[src/rtl/encrypt_pkg.sv]
// Shared types, ASCII limits and Caesar helpers for the encrypt/decrypt byte pipelines.
package encrypt_pkg;

  typedef logic [7:0]      byte_t;
  typedef logic [7:0][2:0] perm_map_t;
  typedef enum logic [1:0] {K1 = 2'd0, K2 = 2'd1, K3 = 2'd2} key_sel_e;

  localparam byte_t ASCII_UP_A = 8'h41;
  localparam byte_t ASCII_UP_Z = 8'h5A;
  localparam byte_t ASCII_LO_A = 8'h61;
  localparam byte_t ASCII_LO_Z = 8'h7A;
  localparam byte_t ALPHA_LEN  = 8'd26;
  localparam int    PIPE_LAT   = 4;

  function automatic logic is_upper(input byte_t c);
    return (c >= ASCII_UP_A) && (c <= ASCII_UP_Z);
  endfunction

  function automatic logic is_lower(input byte_t c);
    return (c >= ASCII_LO_A) && (c <= ASCII_LO_Z);
  endfunction

  // Offset within the alphabet never exceeds 25+7, so one conditional subtract wraps it.
  function automatic byte_t caesar_fwd(input byte_t c, input byte_t base, input logic [2:0] amt);
    byte_t ofs;
    ofs = c - base + {5'b0, amt};
    if (ofs >= ALPHA_LEN) ofs = ofs - ALPHA_LEN;
    return ofs + base;
  endfunction

endpackage

[src/rtl/encrypt_pipe_xor.sv]
// Final stage: rotating-key XOR plus the key-rotation counter/selector FSM.
// Optional ENCRYPT_PIPE_PARITY_EN adds a registered even-parity output.
module encrypt_pipe_xor
  import encrypt_pkg::*;
#(
  parameter int ROT_CNT_W = 3
) (
  input  logic       clk,
  input  logic       rst_n,
  input  logic       i_v,
  input  logic [7:0] i_data,
  input  logic [7:0] i_k1,
  input  logic [7:0] i_k2,
  input  logic [7:0] i_k3,
  input  logic [2:0] i_rot_freq,
  input  logic       i_mode,
  output logic       o_v,
`ifdef ENCRYPT_PIPE_PARITY_EN
  output logic       o_par,
`endif
  output logic [7:0] o_data
);

  key_sel_e               r_key_sel;
  key_sel_e               w_key_sel_next;
  logic [ROT_CNT_W-1:0]   r_rot_cnt;
  logic [ROT_CNT_W-1:0]   w_rot_cnt_next;
  logic [ROT_CNT_W-1:0]   w_freq;
  logic [7:0]             w_key;
  logic [7:0]             w_out;
  logic                   r_v;
  logic [7:0]             r_data;

  assign w_freq = ROT_CNT_W'(i_rot_freq);

  always_ff @(posedge clk or negedge rst_n) begin
    if (!rst_n) begin
      r_key_sel <= K1;
      r_rot_cnt <= '0;
    end else begin
      r_key_sel <= w_key_sel_next;
      r_rot_cnt <= w_rot_cnt_next;
    end
  end

  always_comb begin
    w_key_sel_next = r_key_sel;
    w_rot_cnt_next = r_rot_cnt;
    case (r_key_sel)
      K1, K2, K3: ;
      default:    w_key_sel_next = K1;
    endcase
    // Rotation state is frozen in bypass and when rotation is disabled.
    if (i_v && i_mode && (i_rot_freq != 3'd0)) begin
      if (r_rot_cnt == w_freq - ROT_CNT_W'(1)) begin
        w_rot_cnt_next = '0;
        case (r_key_sel)
          K1:      w_key_sel_next = K2;
          K2:      w_key_sel_next = K3;
          default: w_key_sel_next = K1;
        endcase
      end else begin
        w_rot_cnt_next = r_rot_cnt + ROT_CNT_W'(1);
      end
    end
  end

  always_comb begin
    case (r_key_sel)
      K2:      w_key = i_k2;
      K3:      w_key = i_k3;
      default: w_key = i_k1;
    endcase
    w_out = i_mode ? (i_data ^ w_key) : i_data;
  end

  always_ff @(posedge clk or negedge rst_n) begin
    if (!rst_n) begin
      r_v    <= 1'b0;
      r_data <= '0;
    end else begin
      r_v    <= i_v;
      r_data <= i_v ? w_out : 8'h00;
    end
  end

`ifdef ENCRYPT_PIPE_PARITY_EN
  logic r_par;

  always_ff @(posedge clk or negedge rst_n) begin
    if (!rst_n) r_par <= 1'b0;
    else        r_par <= i_v ? ^w_out : 1'b0;
  end

  assign o_par = r_par;
`endif

  assign o_v    = r_v;
  assign o_data = r_data;

endmodule

[src/rtl/encrypt_pipe.sv]
// Four-stage byte encryptor: classify -> Caesar shift -> bit scatter -> rotating-key XOR.
// Define ENCRYPT_PIPE_PARITY_EN to add the dout_par output.
module encrypt_pipe #(
  parameter int ROT_CNT_W = 3,
  parameter int PIPE_LAT  = 4
) (
  input  logic       clk,
  input  logic       rst,
  input  logic       en,
  input  logic [7:0] din,
  input  logic [7:0] k1,
  input  logic [7:0] k2,
  input  logic [7:0] k3,
  input  logic [2:0] rot_freq,
  input  logic       shift_en,
  input  logic [2:0] shift_amt,
  input  logic       mode,
  input  logic [2:0] perm0,
  input  logic [2:0] perm1,
  input  logic [2:0] perm2,
  input  logic [2:0] perm3,
  input  logic [2:0] perm4,
  input  logic [2:0] perm5,
  input  logic [2:0] perm6,
  input  logic [2:0] perm7,
  output logic       v,
`ifdef ENCRYPT_PIPE_PARITY_EN
  output logic       dout_par,
`endif
  output logic [7:0] dout
);
  import encrypt_pkg::*;

  perm_map_t           w_perm;
  logic [PIPE_LAT-2:0] r_vld;
  byte_t               r_s1_data;
  logic                r_s1_up;
  logic                r_s1_lo;
  byte_t               r_s2_data;
  byte_t               r_s3_data;
  byte_t               w_s2_next;
  byte_t               w_s3_next;

  assign w_perm = {perm7, perm6, perm5, perm4, perm3, perm2, perm1, perm0};

  // r_vld[0] tags S1, r_vld[PIPE_LAT-2] tags S3; S4 holds its own valid.
  always_ff @(posedge clk or negedge rst) begin
    if (!rst) r_vld <= '0;
    else      r_vld <= {r_vld[PIPE_LAT-3:0], en};
  end

  always_ff @(posedge clk or negedge rst) begin
    if (!rst) begin
      r_s1_data <= '0;
      r_s1_up   <= 1'b0;
      r_s1_lo   <= 1'b0;
    end else begin
      r_s1_data <= din;
      r_s1_up   <= is_upper(din);
      r_s1_lo   <= is_lower(din);
    end
  end

  always_comb begin
    w_s2_next = r_s1_data;
    if (mode && shift_en) begin
      if (r_s1_up)      w_s2_next = caesar_fwd(r_s1_data, ASCII_UP_A, shift_amt);
      else if (r_s1_lo) w_s2_next = caesar_fwd(r_s1_data, ASCII_LO_A, shift_amt);
    end
  end

  always_ff @(posedge clk or negedge rst) begin
    if (!rst) r_s2_data <= '0;
    else      r_s2_data <= w_s2_next;
  end

  // Later source bits overwrite earlier ones, so the higher index wins a collision.
  always_comb begin
    w_s3_next = '0;
    if (mode) begin
      for (int n = 0; n < 8; n++) w_s3_next[w_perm[n]] = r_s2_data[n];
    end else begin
      w_s3_next = r_s2_data;
    end
  end

  always_ff @(posedge clk or negedge rst) begin
    if (!rst) r_s3_data <= '0;
    else      r_s3_data <= w_s3_next;
  end

  encrypt_pipe_xor #(
    .ROT_CNT_W (ROT_CNT_W)
  ) u_xor (
    .clk        (clk),
    .rst_n      (rst),
    .i_v        (r_vld[PIPE_LAT-2]),
    .i_data     (r_s3_data),
    .i_k1       (k1),
    .i_k2       (k2),
    .i_k3       (k3),
    .i_rot_freq (rot_freq),
    .i_mode     (mode),
    .o_v        (v),
`ifdef ENCRYPT_PIPE_PARITY_EN
    .o_par      (dout_par),
`endif
    .o_data     (dout)
  );

endmodule
[config.mk]
export PLATFORM = ihp-sg13g2
export DESIGN_NAME = encrypt_pipe
export DESIGN_NICKNAME = d
export VERILOG_FILES = /design/src/rtl/encrypt_pkg.sv /design/src/rtl/encrypt_pipe_xor.sv /design/src/rtl/encrypt_pipe.sv
export SDC_FILE = /design/constraint.sdc
export NUM_CORES = 1
export LEC_CHECK = 0
export BUFFER_PORTS_ARGS = -buffer_cell sg13g2_buf_2
export CORE_MARGIN = 24
export CORE_UTILIZATION = 53
export CTS_BUF_LIST = sg13g2_buf_4 sg13g2_buf_8
export DETAILED_ROUTE_END_ITERATION = 8
export PLACE_DENSITY = 0.76
export SLEW_MARGIN = 20
export SYNTH_ARGS = -nofsm -noshare
export SYNTH_HDL_FRONTEND = slang
export SYNTH_HIERARCHICAL = 1
export SYNTH_SLANG_ARGS = --single-unit
[constraint.sdc]
create_clock -name clk -period 1.95 [get_ports clk]
set_input_delay 0.0975 -clock clk [delete_from_list [all_inputs] [get_ports clk]]
set_output_delay 0.0975 -clock clk [all_outputs]
set_load 0.02 [all_outputs]
==> results.md, run 1 <==
- Status: finished clean
- Vias in the first global route: around 3,800
- Routed Metal2 length: between 7 and 8 mm
- Vias per cell: between 6 and 7
- Critical path, cell by cell: nor4_2 > and2_1 > o21ai_1 > a221oi_1 > a22oi_1 > buf_2 > o21ai_1 > a21o_1 > a21o_1 > nand4_1
- CP top delay family: compound AO/OA/AOI/OAI gates
- WS Path Type: reg -> reg
- Overflow after GRT: 0
- Fin crit share: a little over 90%
- Final std cells w/o fill: about 620
- Critical path startpoint category: register
- Internal power: around 1800 uW
- Setup Viol. Count Final: 0
- Max-slew headroom: between 80% and 90%
- RSZ-0062 raised after global routing: false
- Final Core Density: 61.2%
- Slew @ Worst Pin: 0.397 ns
- Clk Latency, worst-skew pair: approximately 0.23 ns
- P per Cell Area: 296 nW/um2
- Critical path required time: 2.06 ns
- Worst reg2reg path depth: 10
- Number of port buffers: 75
- Critical Path Max Stage Delay: around 0.28 ns
- Gr usage total: between 7 and 8%
- Mapped Nets: 597
- # Taps: 0
- Share of cells above drive strength 1: between 15 and 20%
- Slew Limit Fails: 0
- Synth Cell Area: 7290 um2
- Post-synthesis sequential area ratio: between 20% and 30%
- TritonRoute pass-1 iters: 4
- Mapped Cells: 530
- WL/cell: about 23 um
- Top sig layer: Metal4
- # diodes: 0
- Portion of total power attributed to combinational logic: around 28%
- Initial antenna violation count: 0
- Die ar.: between 20,000 and 30,000 um2
- Final HPWL DP: about 12 mm
- Mean Syn Cell Area: 13.8 um2
- Setup TNS: 0 ns
- Largest net degree at the start of global routing: 9
- Routed wl Metal4: 499 um
- Routed Antenna Nets: 0
- Synth top area share: between 20 and 30%
- Leak pwr: 0.364 uW
- Worst-path clk slew: 0.05 ns
- Clock sinks: 43
- Via count: between 3,000 and 4,000
- Total Nets Final: approximately 700
- Final hold violations: 0
- WP depth: 10
- CTS buffer count: 9
- Synth area leader: dfrbpq_1
- Sw Pwr: 579 uW
- Crit end category: register
- Clock power share: 15.6%
- Max-fanout violation count: 0
- Worst Skew: between 0.01 and 0.015 ns
- Fin crit period: 1.77 ns
- Hold Path Class: in -> async
- Gpl congestion: approximately 0.54
- Crit-path slowest cell: nor4_2
- Final Cell Area: about 8100 um2
- I/O pins: 76
- Worst slack, placed: 0.114 ns
- Max rail drop VDD: approximately 7.6 mV
- Share of power burned in registers: a little under three fifths
- Clk buf depth: 2
- TritonCTS clock tree: done
- First-pass GRT wire length: about 23 mm
- Yosys reg bits: 43
- Root Buffer: buf_4
- DRC violations left: 0
- Die Y-Extent: roughly 170 um
- Htree depth: 3
- Worst path bufs/invs: 1
- Number of fillers in the final layout: between 700 and 800
- Maximum fanout along the worst path: 7
- Detailed Route Iter0 Violations: 251
- Std cell rows: 30
- Inst Count DP: around 600
- Crit path setup slack, layout: about 0.18 ns
- Area after DPL: around 7800 um2
- Synthesis-to-layout area growth: 11.4%
- Fmax: ~560 MHz
- Total Routed Length: about 14 mm
- Die X: 165 um
- Initial Utilization: a little over half
- Cell variety after synth: 34
- Metal3 wire length: just over 6 mm
- Yosys warning count: 4
- Core area: around 13,000 um2
- Sw Ratio: between 20% and 30%
- Worst Path Arrival: 1.88 ns
- Max-Cap Viols: 0
- Top post-synthesis cells by area: dfrbpq_1 (29%), mux2_1 (16%), o21ai_1 (4.7%), nor3_1 (4.5%), nand2_1 (4.4%)
[stage by stage]
step / hold WS (ns) / power (uW)
2_1_floorplan: 0.130 / 1850
3_3_place_gp: 0.185 / 2000
3_5_place_dp: 0.187 / 2020
4_1_cts: 0.0725 / 2410
5_1_grt: 0.0708 / 2520
6_report: 0.0897 / 2400
[cell usage in the layout (no fill, tap or decap)]
master and count:
dlygate4sd3_1 9, or2_1 3, dfrbpq_1 43, nor2_1 37
nor2b_1 12, and2_1 17, a21oi_2 1, nor4_1 6
buf_1 29, a221oi_1 4, nand2b_1 18, nor4_2 2
a21o_1 9, buf_4 10, or2_2 1, a22oi_1 11
nand2_1 44, or4_2 1, nor3_1 36, or4_1 3
inv_1 36, o21ai_1 38, or3_1 6, and3_1 5
nor2_2 1, mux2_1 64, buf_2 78, xor2_1 3
a21oi_1 25, xnor2_1 18, and4_1 3, nand3_1 27
nand4_1 14, nand3b_1 10
[cells in the mapped netlist]
cell type,count
nand2_1,44
nor3_1,36
buf_1,23
mux2_1,64
a21oi_2,1
or4_2,1
nor4_2,2
and3_1,5
or3_1,6
buf_8,5
or2_1,3
or4_1,3
buf_2,2
a22oi_1,11
nand3_1,27
or2_2,1
buf_4,7
inv_1,31
nand3b_1,10
and2_1,17
nor4_1,6
xnor2_1,18
nor2b_1,12
dfrbpq_1,43
and4_1,3
nor2_2,1
nand2b_1,18
o21ai_1,38
xor2_1,3
a221oi_1,4
a21o_1,9
a21oi_1,25
nor2_1,37
nand4_1,14
[per-layer routing]
metal   GRT usage [%]  vias up
Metal2           18.4     1756
Metal4         0.0504        0
Metal5              0        -
Metal3           10.9       95
Metal1              -     2077
[power by group through the flow]
| stage | Clock [uW] | Combinational, uW | Sequential [uW] |
|---|---|---|---|
| floorplan | 0 | 484 | 1370 |
| global placement | 0 | 629 | 1370 |
| detailed placement | 0 | 645 | 1380 |
| CTS | 387 | 660 | 1360 |
| global route | 418 | 733 | 1370 |
| finish | 374 | 666 | 1360 |
[worst paths after layout]
path / endpoint / start / slack [ns]
max: r_s2_data[2]$_DFF_PN0_ / r_s1_data[1]$_DFF_PN0_ / 0.18
min: r_s1_data[1]$_DFF_PN0_ / rst / 0.09
max reg2reg: r_s2_data[2]$_DFF_PN0_ / r_s1_data[1]$_DFF_PN0_ / 0.18
min reg2reg: r_vld[1]$_DFF_PN0_ / r_vld[0]$_DFF_PN0_ / 0.19
max in group asynchronous: r_s2_data[4]$_DFF_PN0_ / rst / 1.27
min in group clk: r_s3_data[4]$_DFF_PN0_ / mode / 0.12
[sequential cells by signal, indices dropped and copies added (netlist names), 2 cells and up]
register	cells
r_s1_data	8
r_s2_data	8
r_s3_data	8
r_vld	3
u_xor/o_data	8
u_xor/r_key_sel	2
u_xor/r_rot_cnt	3
[cell families after synthesis]
| group | count (synthesis) | synth area share [%] |
|---|---|---|
| and+or+nand+nor | 246 | 31.1 |
| AOI/OAI and AO/OA | 88 | 12.0 |
| buffers and inverters | 68 | 7.87 |
| muxes | 64 | 15.9 |
| DFF | 43 | 28.9 |
| xor gates and xnor gates | 21 | 4.18 |
[layout make-up]
class | instances | area (um2) | share of cell area, %
Multi-Input combinational cell | 419 | 4610 | 56.8
Timing Repair Buffer | 117 | 1080 | 13.3
Sequential cell | 43 | 2110 | 25.9
Clock inverter | 5 | 27.2 | 0.335
Inverter | 31 | 169 | 2.08
Clock buffer | 9 | 131 | 1.61
[what timing repair did]
action	in CTS	in global routing
hold endpoints to repair	10	0
hold buffers	9	0
setup endpoints to repair	0	3
setup buffers	0	6
gates resized for setup	0	0
(Power assumes the default switching activity.)
==> run 2, diff against run 1 <==
--- a/config.mk
+++ b/config.mk
@@ -5,7 +5,7 @@
 export SDC_FILE = /design/constraint.sdc
 export NUM_CORES = 1
 export LEC_CHECK = 0
-export BUFFER_PORTS_ARGS = -buffer_cell sg13g2_buf_2
+export BUFFER_PORTS_ARGS = -buffer_cell sg13g2_buf_4
 export CORE_MARGIN = 24
 export CORE_UTILIZATION = 53
 export CTS_BUF_LIST = sg13g2_buf_4 sg13g2_buf_8
==> results.md, run 2 (synthesis results as in run 1) <==
- TritonRoute pass-1 iters: 4
- Clock power share: 15.3%
- Synthesis-to-layout area growth: 17.1%
- Crit-path slowest cell: nor4_2
- Overflow after GRT: 0
- Vias per cell: 6.36
- Die ar.: around 27,000 um2
- Gr usage total: 7.42%
- Core area: around 13,000 um2
- CP top delay family: compound AO/OA/AOI/OAI gates
- First-pass GRT wire length: approximately 24 mm
- Internal power: about 1900 uW
- Slew Limit Fails: 0
- Largest net degree at the start of global routing: 9
- Clk Latency, worst-skew pair: ~0.23 ns
- Max-slew headroom: a little over four fifths
- DRC violations left: 0
- Hold Path Class: in -> async
- Htree depth: 3
- Area after DPL: a little over 8000 um2
- Critical path, cell by cell: nor4_2 > and2_1 > o21ai_1 > a221oi_1 > a22oi_1 > buf_2 > o21ai_1 > a21o_1 > a21o_1 > nand4_1
- Leak pwr: between 0.3 and 0.4 uW
- Clock sinks: 43
- Worst hold slack: about 0.062 ns
- Die X: approximately 170 um
- TritonCTS clock tree: done
- Detailed Route Iter0 Violations: about 250
- Share of power burned in registers: a little under three fifths
- Total Routed Length: between 15 and 20 mm
- Clk buf depth: 2
- Die Y-Extent: between 150 and 200 um
- Share of cells above drive strength 1: about 15%
- Total Nets Final: 690
- Initial antenna violation count: 0
- Max rail drop VDD: 10.2 mV
- Sw Ratio: between 20% and 30%
- Final HPWL DP: approximately 12 mm
- Worst path bufs/invs: 1
- Most frequent cells in the layout: buf_4 (84), mux2_1 (64), nand2_1 (44), dfrbpq_1 (43), o21ai_1 (38)
- Sw Pwr: 594 uW
- Final Core Density: 64.3%
- Max-fanout violation count: 0
- Status: finished clean
- Critical path startpoint category: register
- Fmax: about 550 MHz
- Root Buffer: buf_4
- Setup Viol. Count Final: 0
- Number of port buffers: 75
- Maximum fanout along the worst path: 7
- Final std cells w/o fill: between 600 and 700
- # diodes: 0
- Fin crit period: ~1.8 ns
- P per Cell Area: a little under 300 nW/um2
- Vias in the first global route: between 3,000 and 4,000
- Worst Path Arrival: approximately 1.9 ns
- Worst Skew: 0.00923 ns
- Final Power: ~2500 uW
- Via count: 3,981
- CTS buffer count: 9
- Post-CTS sizing: 0
- Portion of total power attributed to combinational logic: about 29%
- Crit end category: register
- Worst-path clk slew: roughly 0.050 ns
- Most common cell after layout, fill and taps aside: buf_4
- Inst Count DP: just under 600
- I/O pins: 76
- WL/cell: ~24 um
- Gpl congestion: between 0.5 and 0.6
- Slew @ Worst Pin: roughly 0.41 ns
- Final Cell Area: roughly 8500 um2
- # Taps: 0
- Initial Utilization: a little over half
- Max-Cap Viols: 0
- Final hold violations: 0
- Critical path required time: between 2 and 2.5 ns
- Routed Antenna Nets: 0
- Critical Path Max Stage Delay: between 0.2 and 0.3 ns
- Fin crit share: 93.4%
- Number of fillers in the final layout: 684
- Std cell rows: 30
- WS Path Type: reg -> reg
[run 2: changes by cell type in the layout (fill, tap and decap cells not counted)]
| cell | change |
|---|---|
| buf_1 | +2 |
| buf_2 | -74 |
| buf_4 | +74 |
[run 2: per-layer routing]
metal | wire length [um] | global-route usage [%]
Metal5 | 14 | 0
Metal2 | 8130 | 19.8
Metal3 | 6310 | 10.9
Metal4 | 571 | 0.101
[run 2: path summary, 6_finish.rpt]
check,startpoint,end,slack (ns),cells after the start
setup / recovery,r_s1_data[1]$_DFF_PN0_,r_s2_data[2]$_DFF_PN0_,0.13,10
hold / removal,rst,r_s1_up$_DFF_PN0_,0.06,1
setup reg to reg,r_s1_data[1]$_DFF_PN0_,r_s2_data[2]$_DFF_PN0_,0.13,10
hold reg to reg,r_vld[1]$_DFF_PN0_,r_vld[2]$_DFF_PN0_,0.20,0
max in group asynchronous,rst,r_vld[2]$_DFF_PN0_,1.40,3
min in group clk,perm7[1],r_s3_data[4]$_DFF_PN0_,0.14,3
[run 2: through the flow]
step | setup slack, ns | setup TNS (ns)
final | 0.128 | 0
after global placement | 0.214 | 0
after detailed placement | 0.0593 | 0
after global routing | -0.0151 | -0.0151
after floorplan | 0.403 | 0
after CTS | 0.0478 | 0
[run 2: area by class of cell]
cell class | count | area [um2] | share of cell area, %
clock buffer | 9 | 131 | 1.53
clock inverter | 5 | 27.2 | 0.319
inverter | 31 | 169 | 1.98
multi-input combinational | 419 | 4610 | 54.0
sequential | 43 | 2110 | 24.7
timing repair buffer | 119 | 1500 | 17.5
[run 2: what timing repair did]
action                                 in CTS  in global routing
setup buffers                               0                  8
endpoints found under the hold margin      10                  0
setup endpoints to repair                   0                  5
hold buffers                                9                  0
[run 2: power by group through the flow]
stage	Clock, uW	Combinational, uW	Sequential (uW)
3_5_place_dp	0	691	1380
5_1_grt	423	784	1380
3_3_place_gp	0	671	1380
4_1_cts	390	708	1370
6_report	377	715	1370
2_1_floorplan	0	484	1370
==> run 3, diff against run 2 <==
--- a/config.mk
+++ b/config.mk
@@ -16,3 +16,4 @@
 export SYNTH_HDL_FRONTEND = slang
 export SYNTH_HIERARCHICAL = 1
 export SYNTH_SLANG_ARGS = --single-unit
+export TNS_END_PERCENT = 1
==> constraint.sdc (replaced) <==
create_clock -name clk -period 1.95 [get_ports clk]
set_input_delay 0.39 -clock clk [delete_from_list [all_inputs] [get_ports clk]]
set_output_delay 0.39 -clock clk [all_outputs]
set_load 0.02 [all_outputs]
==> results.md, run 3 (synthesis results as in run 1) <==
- Portion of total power attributed to combinational logic: between 20 and 30%
- P per Cell Area: 291 nW/um2
- Root Buffer: buf_4
- Worst setup path startpoint: r_s1_data[1]$_DFF_PN0_
- Clk Latency, worst-skew pair: between 0.2 and 0.25 ns
- Fmax: 558 MHz
- Slew Limit Fails: 0
- Maximum fanout along the worst path: 6
- Clk buf depth: 2
- Setup TNS: 0 ns
- Max rail drop VDD: 6.89 mV
- Via count: 3,972
- Final hold violations: 0
- Leak pwr: approximately 0.35 uW
- TritonCTS clock tree: done
- Sequential Area: between 2000 and 2500 um2
- Critical Path Max Stage Delay: around 0.25 ns
- Area after DPL: 8220 um2
- Setup Fix Bufs, Post-CTS: 0
- RSZ-0062 raised after global routing: false
- Initial antenna violation count: 0
- Number of port buffers: 75
- Clock power share: between 10% and 20%
- Total Nets Final: 680
- Total Routed Length: approximately 15 mm
- Gpl congestion: 0.542
- TritonRoute pass-1 iters: 4
- Share of cells above drive strength 1: 14.8%
- Max-fanout violation count: 0
- Final HPWL DP: around 13 mm
- Number of fillers in the final layout: around 710
- Die ar.: 27,300 um2
- CP dominant cell by count: o21ai_1
- Sw Pwr: between 500 and 600 uW
- Crit path setup slack, layout: roughly 0.16 ns
- Most common cell after layout, fill and taps aside: buf_4
- Post-CTS sizing: 0
- Worst Skew: 0.0115 ns
- DRC violations left: 0
- Vias per cell: 6.45
- Footprint of the multi-input gates: between 4000 and 5000 um2
- Routed Antenna Nets: 0
- Final Cell Area: 8380 um2
- Crit end category: register
- Hold Path Class: reg -> reg
- # Taps: 0
- Critical path required time: about 2.1 ns
- Cts hold-fix bufs: 0
- Overflow after GRT: 0
- Fin crit period: 1.79 ns
- Worst Path Arrival: ~1.9 ns
- Worst path bufs/invs: 1
- Critical path startpoint category: register
- Vias in the first global route: 3,897
- Largest net degree at the start of global routing: 9
- Detailed Route Iter0 Violations: between 300 and 400
- WL/cell: roughly 24 um
- Max-slew headroom: between 80% and 90%
- Status: finished clean
- Worst-path clk slew: around 0.04 ns
- Setup Viol. Count Final: 0
- Htree depth: 3
- # diodes: 0
- Std cell rows: 30
- Max-Cap Viols: 0
- Crit-path slowest cell: nand4_1
- Hold wc startpoint: r_vld[1]$_DFF_PN0_
- Most frequent cells in the layout: buf_4 (84), mux2_1 (64), nand2_1 (44), dfrbpq_1 (43), o21ai_1 (38)
- Gr usage total: around 7.5%
- CP top delay family: simple AND/OR/NAND/NOR gates
- Critical path, cell by cell: buf_1 > nor3_1 > a22oi_1 > nand4_1 > nand3b_1 > o21ai_1 > nand4_1 > o21ai_1 > nor2b_1 > o21ai_1
- Clock sinks: 43
- Die X: roughly 170 um
- R2R Path Start: r_s1_data[1]$_DFF_PN0_
- Synthesis-to-layout area growth: 15.0%
- Initial Utilization: a little over half
- Fin crit share: between 90% and 100%
- Core area: approximately 13,000 um2
- Internal power: 1860 uW
- Worst slack, placed: 0.00849 ns
- Slew @ Worst Pin: approximately 0.38 ns
- I/O pins: 76
- Share of power burned in registers: around 56%
- CTS buffer count: 9
- First-pass GRT wire length: ~24 mm
- Die Y-Extent: 165 um
- Sw Ratio: roughly a quarter
- WS Path Type: reg -> reg
run 3: cell types whose count changed in the layout (fill, tap and decap cells not counted):
cell,previous run,this run
buf_1,31,33
dlygate4sd3_1,9,0
buf_2,4,1
run 3: layout make-up:
type                            count  share of cell area [%]
Multi-Input combinational cell    419                    55.0
Clock inverter                      5                   0.325
Clock buffer                        9                    1.56
Sequential cell                    43                    25.1
Timing Repair Buffer              109                    16.0
Inverter                           31                    2.01
run 3: path summary, 6_finish.rpt:
path,endpoint,slack (ns),cells past startpoint
max in group asynchronous,u_xor/o_data[2]$_DFF_PN0_,1.08,3
worst max-delay path,r_s2_data[5]$_DFF_PN0_,0.16,10
worst min-delay path,r_vld[2]$_DFF_PN0_,0.20,0
worst max register to register,r_s2_data[5]$_DFF_PN0_,0.16,10
worst min register to register,r_vld[2]$_DFF_PN0_,0.20,0
min in group asynchronous,r_s1_data[4]$_DFF_PN0_,0.37,1
run 3: layer usage:
layer,routed length [um],GRT usage (%),vias up
Metal5,10,0,-
Metal4,606,0,2
Metal3,6290,11.1,140
Metal2,7970,19.8,1763
Metal1,-,-,2067
run 3: metrics by stage:
| step | hold WS, ns | total power (uW) | cells | utilization (%) |
|---|---|---|---|---|
| after floorplan | 0.184 | 1850 | 530 | - |
| after global placement | 0.186 | 2050 | 602 | 61.9 |
| after detailed placement | 0.187 | 2070 | 602 | 61.9 |
| after CTS | 0.198 | 2450 | 616 | 63.1 |
| after global routing | 0.209 | 2560 | 616 | 63.1 |
| final | 0.198 | 2440 | 616 | 63.1 |
run 3: power by group through the flow:
stage	clock, uW	combinational, uW	sequential [uW]
6_report	374	698	1370
3_3_place_gp	0	676	1380
5_1_grt	414	766	1380
3_5_place_dp	0	693	1380
2_1_floorplan	0	484	1370
4_1_cts	385	698	1370
